## config.mk

```make
export PLATFORM = asap7
export DESIGN_NAME = ventilador_ctrl
export DESIGN_NICKNAME = d
export VERILOG_FILES = /design/src/rtl/ventilador_pkg.sv /design/src/rtl/ventilador_temporizador.sv /design/src/rtl/ventilador_ctrl.sv
export SDC_FILE = /design/constraint.sdc
export NUM_CORES = 1
export LEC_CHECK = 0
export BUFFER_PORTS_ARGS = -buffer_cell BUFx2_ASAP7_75t_R
export CAP_MARGIN = 20
export CORE_MARGIN = 1.2
export CORE_UTILIZATION = 55
export CORNER = WC
export CTS_CLUSTER_SIZE = 25
export DETAILED_ROUTE_END_ITERATION = 12
export PLACE_DENSITY = 0.77
export RECOVER_POWER = 25
export SYNTH_ARGS = -nofsm -noshare
export SYNTH_HDL_FRONTEND = slang
export SYNTH_SLANG_ARGS = --single-unit
```

## constraint.sdc

```tcl
# times in ps, capacitances in fF
create_clock -name clk -period 412 [get_ports clk]
set_input_delay 82.4 -clock clk [delete_from_list [all_inputs] [get_ports clk]]
set_output_delay 82.4 -clock clk [all_outputs]
set_load 0.5 [all_outputs]
```

## src/rtl/ventilador_pkg.sv

```systemverilog
`default_nettype none
// ============================================================================
//  Module      : ventilador_pkg
//  Description : Shared state codes, counter width, default timing values
//                and output decode for the fan motor controller.
//  Revision    : 1.0 - initial release
// ============================================================================
package ventilador_pkg;

    localparam int ESTADO_W = 3;
    localparam int CNT_W    = 8;

    localparam logic [ESTADO_W-1:0] DESLIGADO = 3'd0;
    localparam logic [ESTADO_W-1:0] PARTIDA   = 3'd1;
    localparam logic [ESTADO_W-1:0] BAIXA     = 3'd2;
    localparam logic [ESTADO_W-1:0] ALTA      = 3'd3;
    localparam logic [ESTADO_W-1:0] PARADA    = 3'd4;

    localparam int T_PARTIDA_DEF = 8;
    localparam int T_MIN_DEF     = 4;
    localparam int T_PARADA_DEF  = 6;

    // Motor enable / high-speed select implied by a state code {s1, s2}
    function automatic logic [1:0] decodifica_saidas(input logic [ESTADO_W-1:0] e);
        case (e)
            PARTIDA, BAIXA: decodifica_saidas = 2'b10;
            ALTA:           decodifica_saidas = 2'b11;
            default:        decodifica_saidas = 2'b00;
        endcase
    endfunction

endpackage
`default_nettype wire

```

## src/rtl/ventilador_temporizador.sv

```systemverilog
`default_nettype none
// ============================================================================
//  Module      : ventilador_temporizador
//  Description : Dwell counter; clears on request, counts up and saturates
//                at the supplied limit, flags when the limit is reached.
//  Revision    : 1.0 - initial release
// ============================================================================
module ventilador_temporizador
    import ventilador_pkg::*;
(
    input  logic             clk,
    input  logic             rst,
    input  logic             limpa,
    input  logic             incrementa,
    input  logic [CNT_W-1:0] limite,
    output logic [CNT_W-1:0] cnt,
    output logic             atingiu
);

    logic [CNT_W-1:0] r_cnt;

    // Clear has priority; counting stops at the limit so it never wraps
    always_ff @(posedge clk or posedge rst) begin
        if (rst) begin
            r_cnt <= '0;
        end else if (limpa) begin
            r_cnt <= '0;
        end else if (incrementa && (r_cnt < limite)) begin
            r_cnt <= r_cnt + 1'b1;
        end
    end

    assign cnt     = r_cnt;
    assign atingiu = (r_cnt >= limite);

endmodule
`default_nettype wire

```

## src/rtl/ventilador_ctrl.sv

```systemverilog
`default_nettype none
// ============================================================================
//  Module      : ventilador_ctrl
//  Description : Fan motor sequencer: soft start, minimum speed dwell,
//                coast-down lockout; registered motor enable / high speed.
//  Revision    : 1.0 - initial release
// ============================================================================
module ventilador_ctrl
    import ventilador_pkg::*;
#(
    parameter int T_PARTIDA = T_PARTIDA_DEF,
    parameter int T_MIN     = T_MIN_DEF,
    parameter int T_PARADA  = T_PARADA_DEF
) (
    input  logic                clk,
    input  logic                reset,
    input  logic                a,
    input  logic                b,
    input  logic                c,
    input  logic                d,
    output logic                s1,
    output logic                s2,
    output logic [ESTADO_W-1:0] estado
);

    localparam logic [CNT_W-1:0] c_lim_partida = CNT_W'(T_PARTIDA - 1);
    localparam logic [CNT_W-1:0] c_lim_min     = CNT_W'(T_MIN - 1);
    localparam logic [CNT_W-1:0] c_lim_parada  = CNT_W'(T_PARADA - 1);

    logic [ESTADO_W-1:0] r_estado;
    logic [ESTADO_W-1:0] w_prox;
    logic                r_s1;
    logic                r_s2;
    logic                w_quer_alta;
    logic                w_limpa;
    logic                w_incrementa;
    logic                w_atingiu;
    logic [CNT_W-1:0]    w_limite;
    logic [CNT_W-1:0]    w_cnt;

    assign w_quer_alta = b | (c & d);

    // Next state, active timer limit and count enable for the current state
    always_comb begin
        w_prox       = r_estado;
        w_limite     = '0;
        w_incrementa = 1'b0;
        case (r_estado)
            DESLIGADO: begin
                if (a) w_prox = PARTIDA;
            end
            PARTIDA: begin
                w_limite     = c_lim_partida;
                w_incrementa = 1'b1;
                if (!a)                          w_prox = PARADA;
                else if (w_cnt == c_lim_partida) w_prox = BAIXA;
            end
            BAIXA: begin
                w_limite     = c_lim_min;
                w_incrementa = 1'b1;
                if (!a)                            w_prox = PARADA;
                else if (w_quer_alta && w_atingiu) w_prox = ALTA;
            end
            ALTA: begin
                w_limite     = c_lim_min;
                w_incrementa = 1'b1;
                if (!a)                             w_prox = PARADA;
                else if (!w_quer_alta && w_atingiu) w_prox = BAIXA;
            end
            PARADA: begin
                // Power request is deliberately ignored during coast-down
                w_limite     = c_lim_parada;
                w_incrementa = 1'b1;
                if (w_cnt == c_lim_parada) w_prox = DESLIGADO;
            end
            default: begin
                w_prox = DESLIGADO;
            end
        endcase
    end

    // Every state change restarts the dwell count from zero
    assign w_limpa = (w_prox != r_estado);

    ventilador_temporizador u_temporizador (
        .clk        (clk),
        .rst        (reset),
        .limpa      (w_limpa),
        .incrementa (w_incrementa),
        .limite     (w_limite),
        .cnt        (w_cnt),
        .atingiu    (w_atingiu)
    );

    // State and outputs registered together so s1/s2 always match estado
    always_ff @(posedge clk or posedge reset) begin
        if (reset) begin
            r_estado <= DESLIGADO;
            r_s1     <= 1'b0;
            r_s2     <= 1'b0;
        end else begin
            r_estado       <= w_prox;
            {r_s1, r_s2}   <= decodifica_saidas(w_prox);
        end
    end

    assign s1     = r_s1;
    assign s2     = r_s2;
    assign estado = r_estado;

endmodule
`default_nettype wire

```

* After elaboration in Yosys (flattened, before gate mapping)
Cells that the tools add are included.
** Operators by class
- Add/subtract/negate cells :: 1
- $mul :: 0
- Div/mod/pow operators :: 0
- $lt $le $gt $ge :: 2
- Eq/ne operators :: 10
- Shift-type cells :: 0
- Muxes and demuxes :: 14
- Bitwise logic cells :: 2
- Reductions and logical operators :: 9
** Operators by type and width (number)
- 3-bit two-way mux :: 8
- 8-bit by 3-bit equality test with 1-bit output (second input constant) :: 2
- 8-bit two-way mux :: 2
- 3-bit case mux with 5 select lines :: 1
- 3-bit by 2-bit equality test with 1-bit output (second input constant) :: 4
- 3-bit case mux with 3 select lines :: 1
- 8-bit by 1-bit adder with 8-bit output (second input constant) :: 1
- 8-bit by 3-bit >= comparator with 1-bit output :: 1
- 8-bit by 3-bit less-than comparator with 1-bit output :: 1
- 3-bit by 1-bit equality test with 1-bit output (second input constant) :: 2
- 2-bit case mux with 2 select lines :: 1
- 2-bit OR reduction :: 2
- 4-bit OR reduction :: 1
- 3-bit equality test (second input constant) :: 1
- 1-bit logical AND :: 3
- 3-bit logical NOT :: 1
- 3-bit inequality test :: 1
- 2-bit nonzero test :: 1
- 1-bit AND :: 1
- 1-bit logical NOT :: 1
- 1-bit two-way mux :: 1
- 1-bit bitwise OR :: 1
** Storage, ports and cells
- Bits in registers :: 13
- Bits in latches :: 0
- Memory bits (writable) :: 0
- ROM bits :: 0
- Output and inout bits :: 5
- Memories :: 0

* Longest topological paths before layout
- Depth after elaboration :: 11
- Gate-level depth with buffers :: 7
- Mapped depth without buffers :: 5

* Modules after synthesis
From an unflattened synthesis, not the netlist that was laid out.
** Unflattened totals
- Cells, all modules :: 126
- Area, all modules :: 16.111 um^2
** By module, submodules not included
- ventilador_temporizador :: times used 1, cells each 72, area an instance 9.462 um^2
- ventilador_ctrl :: times used 1, cells each 54, area an instance 6.648 um^2

* Worst setup path after synthesis
Ideal clock, no wire load.
- Kind :: reg-to-reg
- Start :: reg r_estado[0] (netlist: estado[0])
- End :: reg u_temporizador.r_cnt[0] (netlist: u_temporizador.cnt[0])
- Arrival time :: 347.7 ps
- Slack :: 27.9 ps
- Cell stages (with the launch flop) :: 8
- Path buffers :: 2
- Path through :: DFFASRHQNx1 BUFx6f XOR2x1 AND4x1 OR2x2 BUFx6f AO22x2 AND4x2
** Between the ends
- Longest elaborated chain between the ends :: 10
- Elaborated cells on any way between the ends :: 26
- Those cells by class :: 2 x order compare; 5 x eq/ne; 12 x mux; 7 x reduce/logical
** RTL lines
- start: declaration :: line ventilador_ctrl.sv:30 : logic [ESTADO_W-1:0] r_estado;
- start signal: assignment :: line ventilador_ctrl.sv:102 : r_estado <= w_prox;
- 3-bit by 2-bit equality test with 1-bit output :: line ventilador_ctrl.sv:48 : case (r_estado)
- 2-bit OR reduction (no source line)
- 3-bit case mux with 3 select lines :: line ventilador_ctrl.sv:48
- 8-bit by 3-bit >= comparator with 1-bit output :: line ventilador_temporizador.sv:34 : assign atingiu = (r_cnt >= limite);
- 1-bit logical AND, on equally long branches :: line ventilador_ctrl.sv:68, ventilador_ctrl.sv:62
- 3-bit two-way mux, on equally long branches :: line ventilador_ctrl.sv:68, ventilador_ctrl.sv:62
- 3-bit two-way mux, on equally long branches :: line ventilador_ctrl.sv:67, ventilador_ctrl.sv:61
- 3-bit case mux with 5 select lines :: line ventilador_ctrl.sv:48
- 3-bit inequality test :: line ventilador_ctrl.sv:83 : assign w_limpa = (w_prox != r_estado);
- 8-bit two-way mux or 2-bit nonzero test (tied branches)
- end signal: assignment :: line ventilador_temporizador.sv:29 : r_cnt <= r_cnt + 1'b1;
- end: declaration :: line ventilador_temporizador.sv:20 : logic [CNT_W-1:0] r_cnt;
Several ways; a longest one is shown, not always the timed one.
A chain may end at the register's enable or synchronous reset.

* Worst setup path in the final report
- Start :: reg u_temporizador.r_cnt[6] (netlist: u_temporizador.cnt[6])
- End :: reg u_temporizador.r_cnt[0] (netlist: u_temporizador.cnt[0])
** Between the ends
- Longest elaborated chain between the ends :: 7
- Elaborated cells on any way between the ends :: 18
- Those cells by class :: 2 x order compare; 3 x eq/ne; 9 x mux; 4 x reduce/logical
** RTL lines (line)
- 8-bit by 3-bit >= comparator with 1-bit output :: ventilador_temporizador.sv:34
- 1-bit logical AND, on equally long branches :: ventilador_ctrl.sv:68, ventilador_ctrl.sv:62
- 3-bit two-way mux, on equally long branches :: ventilador_ctrl.sv:68, ventilador_ctrl.sv:62
- 3-bit two-way mux, on equally long branches :: ventilador_ctrl.sv:67, ventilador_ctrl.sv:61
- 3-bit case mux with 5 select lines :: ventilador_ctrl.sv:48
- 3-bit inequality test :: ventilador_ctrl.sv:83
- 8-bit two-way mux or 2-bit nonzero test (tied branches)
Several ways; a longest one is shown, not always the timed one.

==> impl_metrics.toml <==
[setup_path]
cp_cell_sequence = "AND5x1, AND4x1, OA21x2, AOI211x1, AND4x2"
crit_arrival_ps = 438
critical_path.max_fanout = 8
critPathRequiredTime_ps = 447
critical_path.n_buffers_inverters = 0
critical_path.max_stage_delay_ps = 102
timing.setup.critical_path_class = "flip-flop to flip-flop"
path_delay_family = "simple AND/OR/NAND/NOR gates"
slowest_stage = "DFFASRHQNx1"
cp-start-kind = "flip-flop"
worstSetupEndpointType = "flip-flop"

[global_routing]
grt_pass1_vias = 795
overflow = 0
grtUsageTotal_pct = 5.71
maximum_number_of_pins_on_one_net_before_global_route_repair = 14
grt_first_pass_wirelength_um = 361

[final_layout]
antenna_cells_inserted = 0
layout.filler_cells = 111
finalNetCount = 125
final_layout_size_suffix_gt1_share_pct = 39.8
area_growth_syn_to_layout_pct = 25.2
final_core_utilization_pct = 74.8
most-common-layout-cells = "BUFx2, INVx1, DFFASRHQNx1, TIEHIx1"
most_common_library_cell_in_the_layout_ignoring_fill_and_taps = "BUFx2"

[sta]
timing.fmax_mhz = 2480
grt_setup_unrepaired = "false"
clock-skew-final_ps = 4.79
layout_worst_path_cycle_share_pct = 97.8
timing.final.hold_violations = 0
slew_worst_pin_ps = 173
maxSlewHeadroom_pct = 46.1
finalCriticalPeriod_ps = 403
timing_max_transition_violations_final = 0
final_setup_violation_count = 0
final_setup_margin_ps = 9.26
tns_ps = 0

[synth]
ys_types = 25
synthTopCellsByArea = "DFFASRHQNx1, AND3x2, AO21x1"
synth.largest_area_cell = "DFFASRHQNx1"
synth_sequential_area_ratio_pct = 41.6
yosys_warnings = 1
portion_of_synthesized_cell_area_occupied_by_the_leading_cell_type_pct = 41.6
register_bit_total_from_synthesis = 13
number_of_instances_in_the_synthesized_netlist = 84
mapped_area_um2 = 11.8
synth_area_per_cell_um2 = 0.141

[placement]
post-dp-hpwl_um = 162
port_buffers = 10
place_worst_setup_slack_ps = 4.39
place.gp.congestion = 0.479

[routing]
firstDrtPassIters = 2
wl_um = 233
remaining_drc_errors = 0
drt-vias-per-instance = 5.95
ant_nets = 0
drt-wirelength-per-cell_um = 1.55
initialDrtViolationCount = 7
dr_total_vias = 892

[clock_network]
insertion_delay_ps = 62
ctsResizeCount = 0
clk_path_buf_depth = 2
root_buffer_cell = "BUFx2"
cts_num_sinks = 13
cts_tree = "done"
cts_setup_buffers = 2
cts.clk_slew.worst_paths_ps = 40
cts_inserted_buffers = 3
htree_levels = 1
ctsHoldBuffers = 0

[power_and_ir_drop]
switching_share_of_power_pct = 39.9
total_leakage_power_nw = 149
pwr-share-clk_pct = 19.2
ir_drop_mv = 3.52
p_int_uw = 74.3
power_per_cell_area_nw_per_um2 = 8350
power_switching_uw = 49.3
combPwrFrac_pct = 56.1
p_seq_share_pct = 24.7

[floorplanning]
start_util_pct = 59.7
boundaryPins = 11
die_height_um = 7.04
row_count = 16
die_w_um = 7.04
core_region_area_um2 = 19.8
die-area_um2 = 49.5

[flow_run]
maxCapViolations = 0

[run_status]
status = "complete, no violations"

[min_path]
worst_hold_path_type = "input pin to async pin"
[path summary, 6_finish.rpt]
check / startpoint / to / slack (ps) / cells after the start
worst max register to register: u_temporizador.cnt[6] / u_temporizador.cnt[0] / 9 / 5
worst max-delay path: u_temporizador.cnt[6] / u_temporizador.cnt[0] / 9 / 5
max in group asynchronous: reset / u_temporizador.cnt[1] / 316 / 2
worst min register to register: u_temporizador.cnt[4] / u_temporizador.cnt[4] / 96 / 2
min in group clk: a / s1 / 69 / 3
worst min-delay path: reset / s1 / 55 / 2
[layout make-up]
type                       instances  area (um2)  share of cell area, %
clock buffer                       4       0.423                   2.85
inverter                          16       0.787                   5.31
multi-input combinational         49        5.41                   36.5
sequential                        13        4.93                   33.2
tap                               32       0.933                   6.29
tie                               13       0.569                   3.83
timing repair buffer              23        1.78                   12.0
[logic make-up (layout without fill, tap and decap cells)]
group	count (synthesis)	after routing	share of synthesized area, %
simple gates	32	32	27.6
buf+inv	21	43	12.3
compound gates	16	16	16.6
flops	13	13	41.6
other cells	1	13	0.369
xor+xnor	1	1	1.48
[power by group through the flow]
stage / clock network (mW) / logic (mW) / registers (mW)
2_1_floorplan: 0 / 0.0565 / 0.0307
3_3_place_gp: 0 / 0.0587 / 0.0346
3_5_place_dp: 0 / 0.0596 / 0.0346
4_1_cts: 0.0236 / 0.0634 / 0.0327
5_1_grt: 0.0248 / 0.0726 / 0.0309
6_report: 0.0238 / 0.0694 / 0.0306
[metal layers]
metal	part of all wire (%)	vias to the layer above	wire length [um]	global-route usage (%)
M5	3.0	0	7	1.88
M7	0	-	0	0
M1	-	332	-	-
M4	10	11	24	1.83
M2	36	484	84	12.6
M3	50	65	117	11.5
M6	0	0	0	0
[synthesized netlist by cell type (all sizes together)]
library cell	n
XOR2	1
NAND3	3
AOI211	1
AO22	2
AO21	7
DFFASRHQN	13
TIEHI	1
BUF	5
NAND2	3
OA211	1
AO31	2
OA21	2
OAI21	1
AND2	1
AND5	2
NOR2	7
AND4	5
INV	16
AND3	9
OR2	2
[through the flow]
| stage | cells | power [mW] | hold WS (ps) | cell area [um2] |
|---|---|---|---|---|
| 3_3_place_gp | 143 | 0.0933 | 96.2 | 14.1 |
| 2_1_floorplan | 96 | 0.0872 | 93.3 | 12.4 |
| 3_5_place_dp | 143 | 0.0942 | 96.4 | 14.1 |
| 4_1_cts | 149 | 0.120 | 57.4 | 14.7 |
| 5_1_grt | 150 | 0.128 | 58.3 | 14.8 |
| 6_report | 150 | 0.124 | 54.6 | 14.8 |
[sequential cells by signal, summed over array words and instances, names as in the netlist]
signal / count
u_temporizador.cnt: 8
s1: 1
estado: 3
s2: 1
No activity file was read; power rests on OpenSTA's default activity.
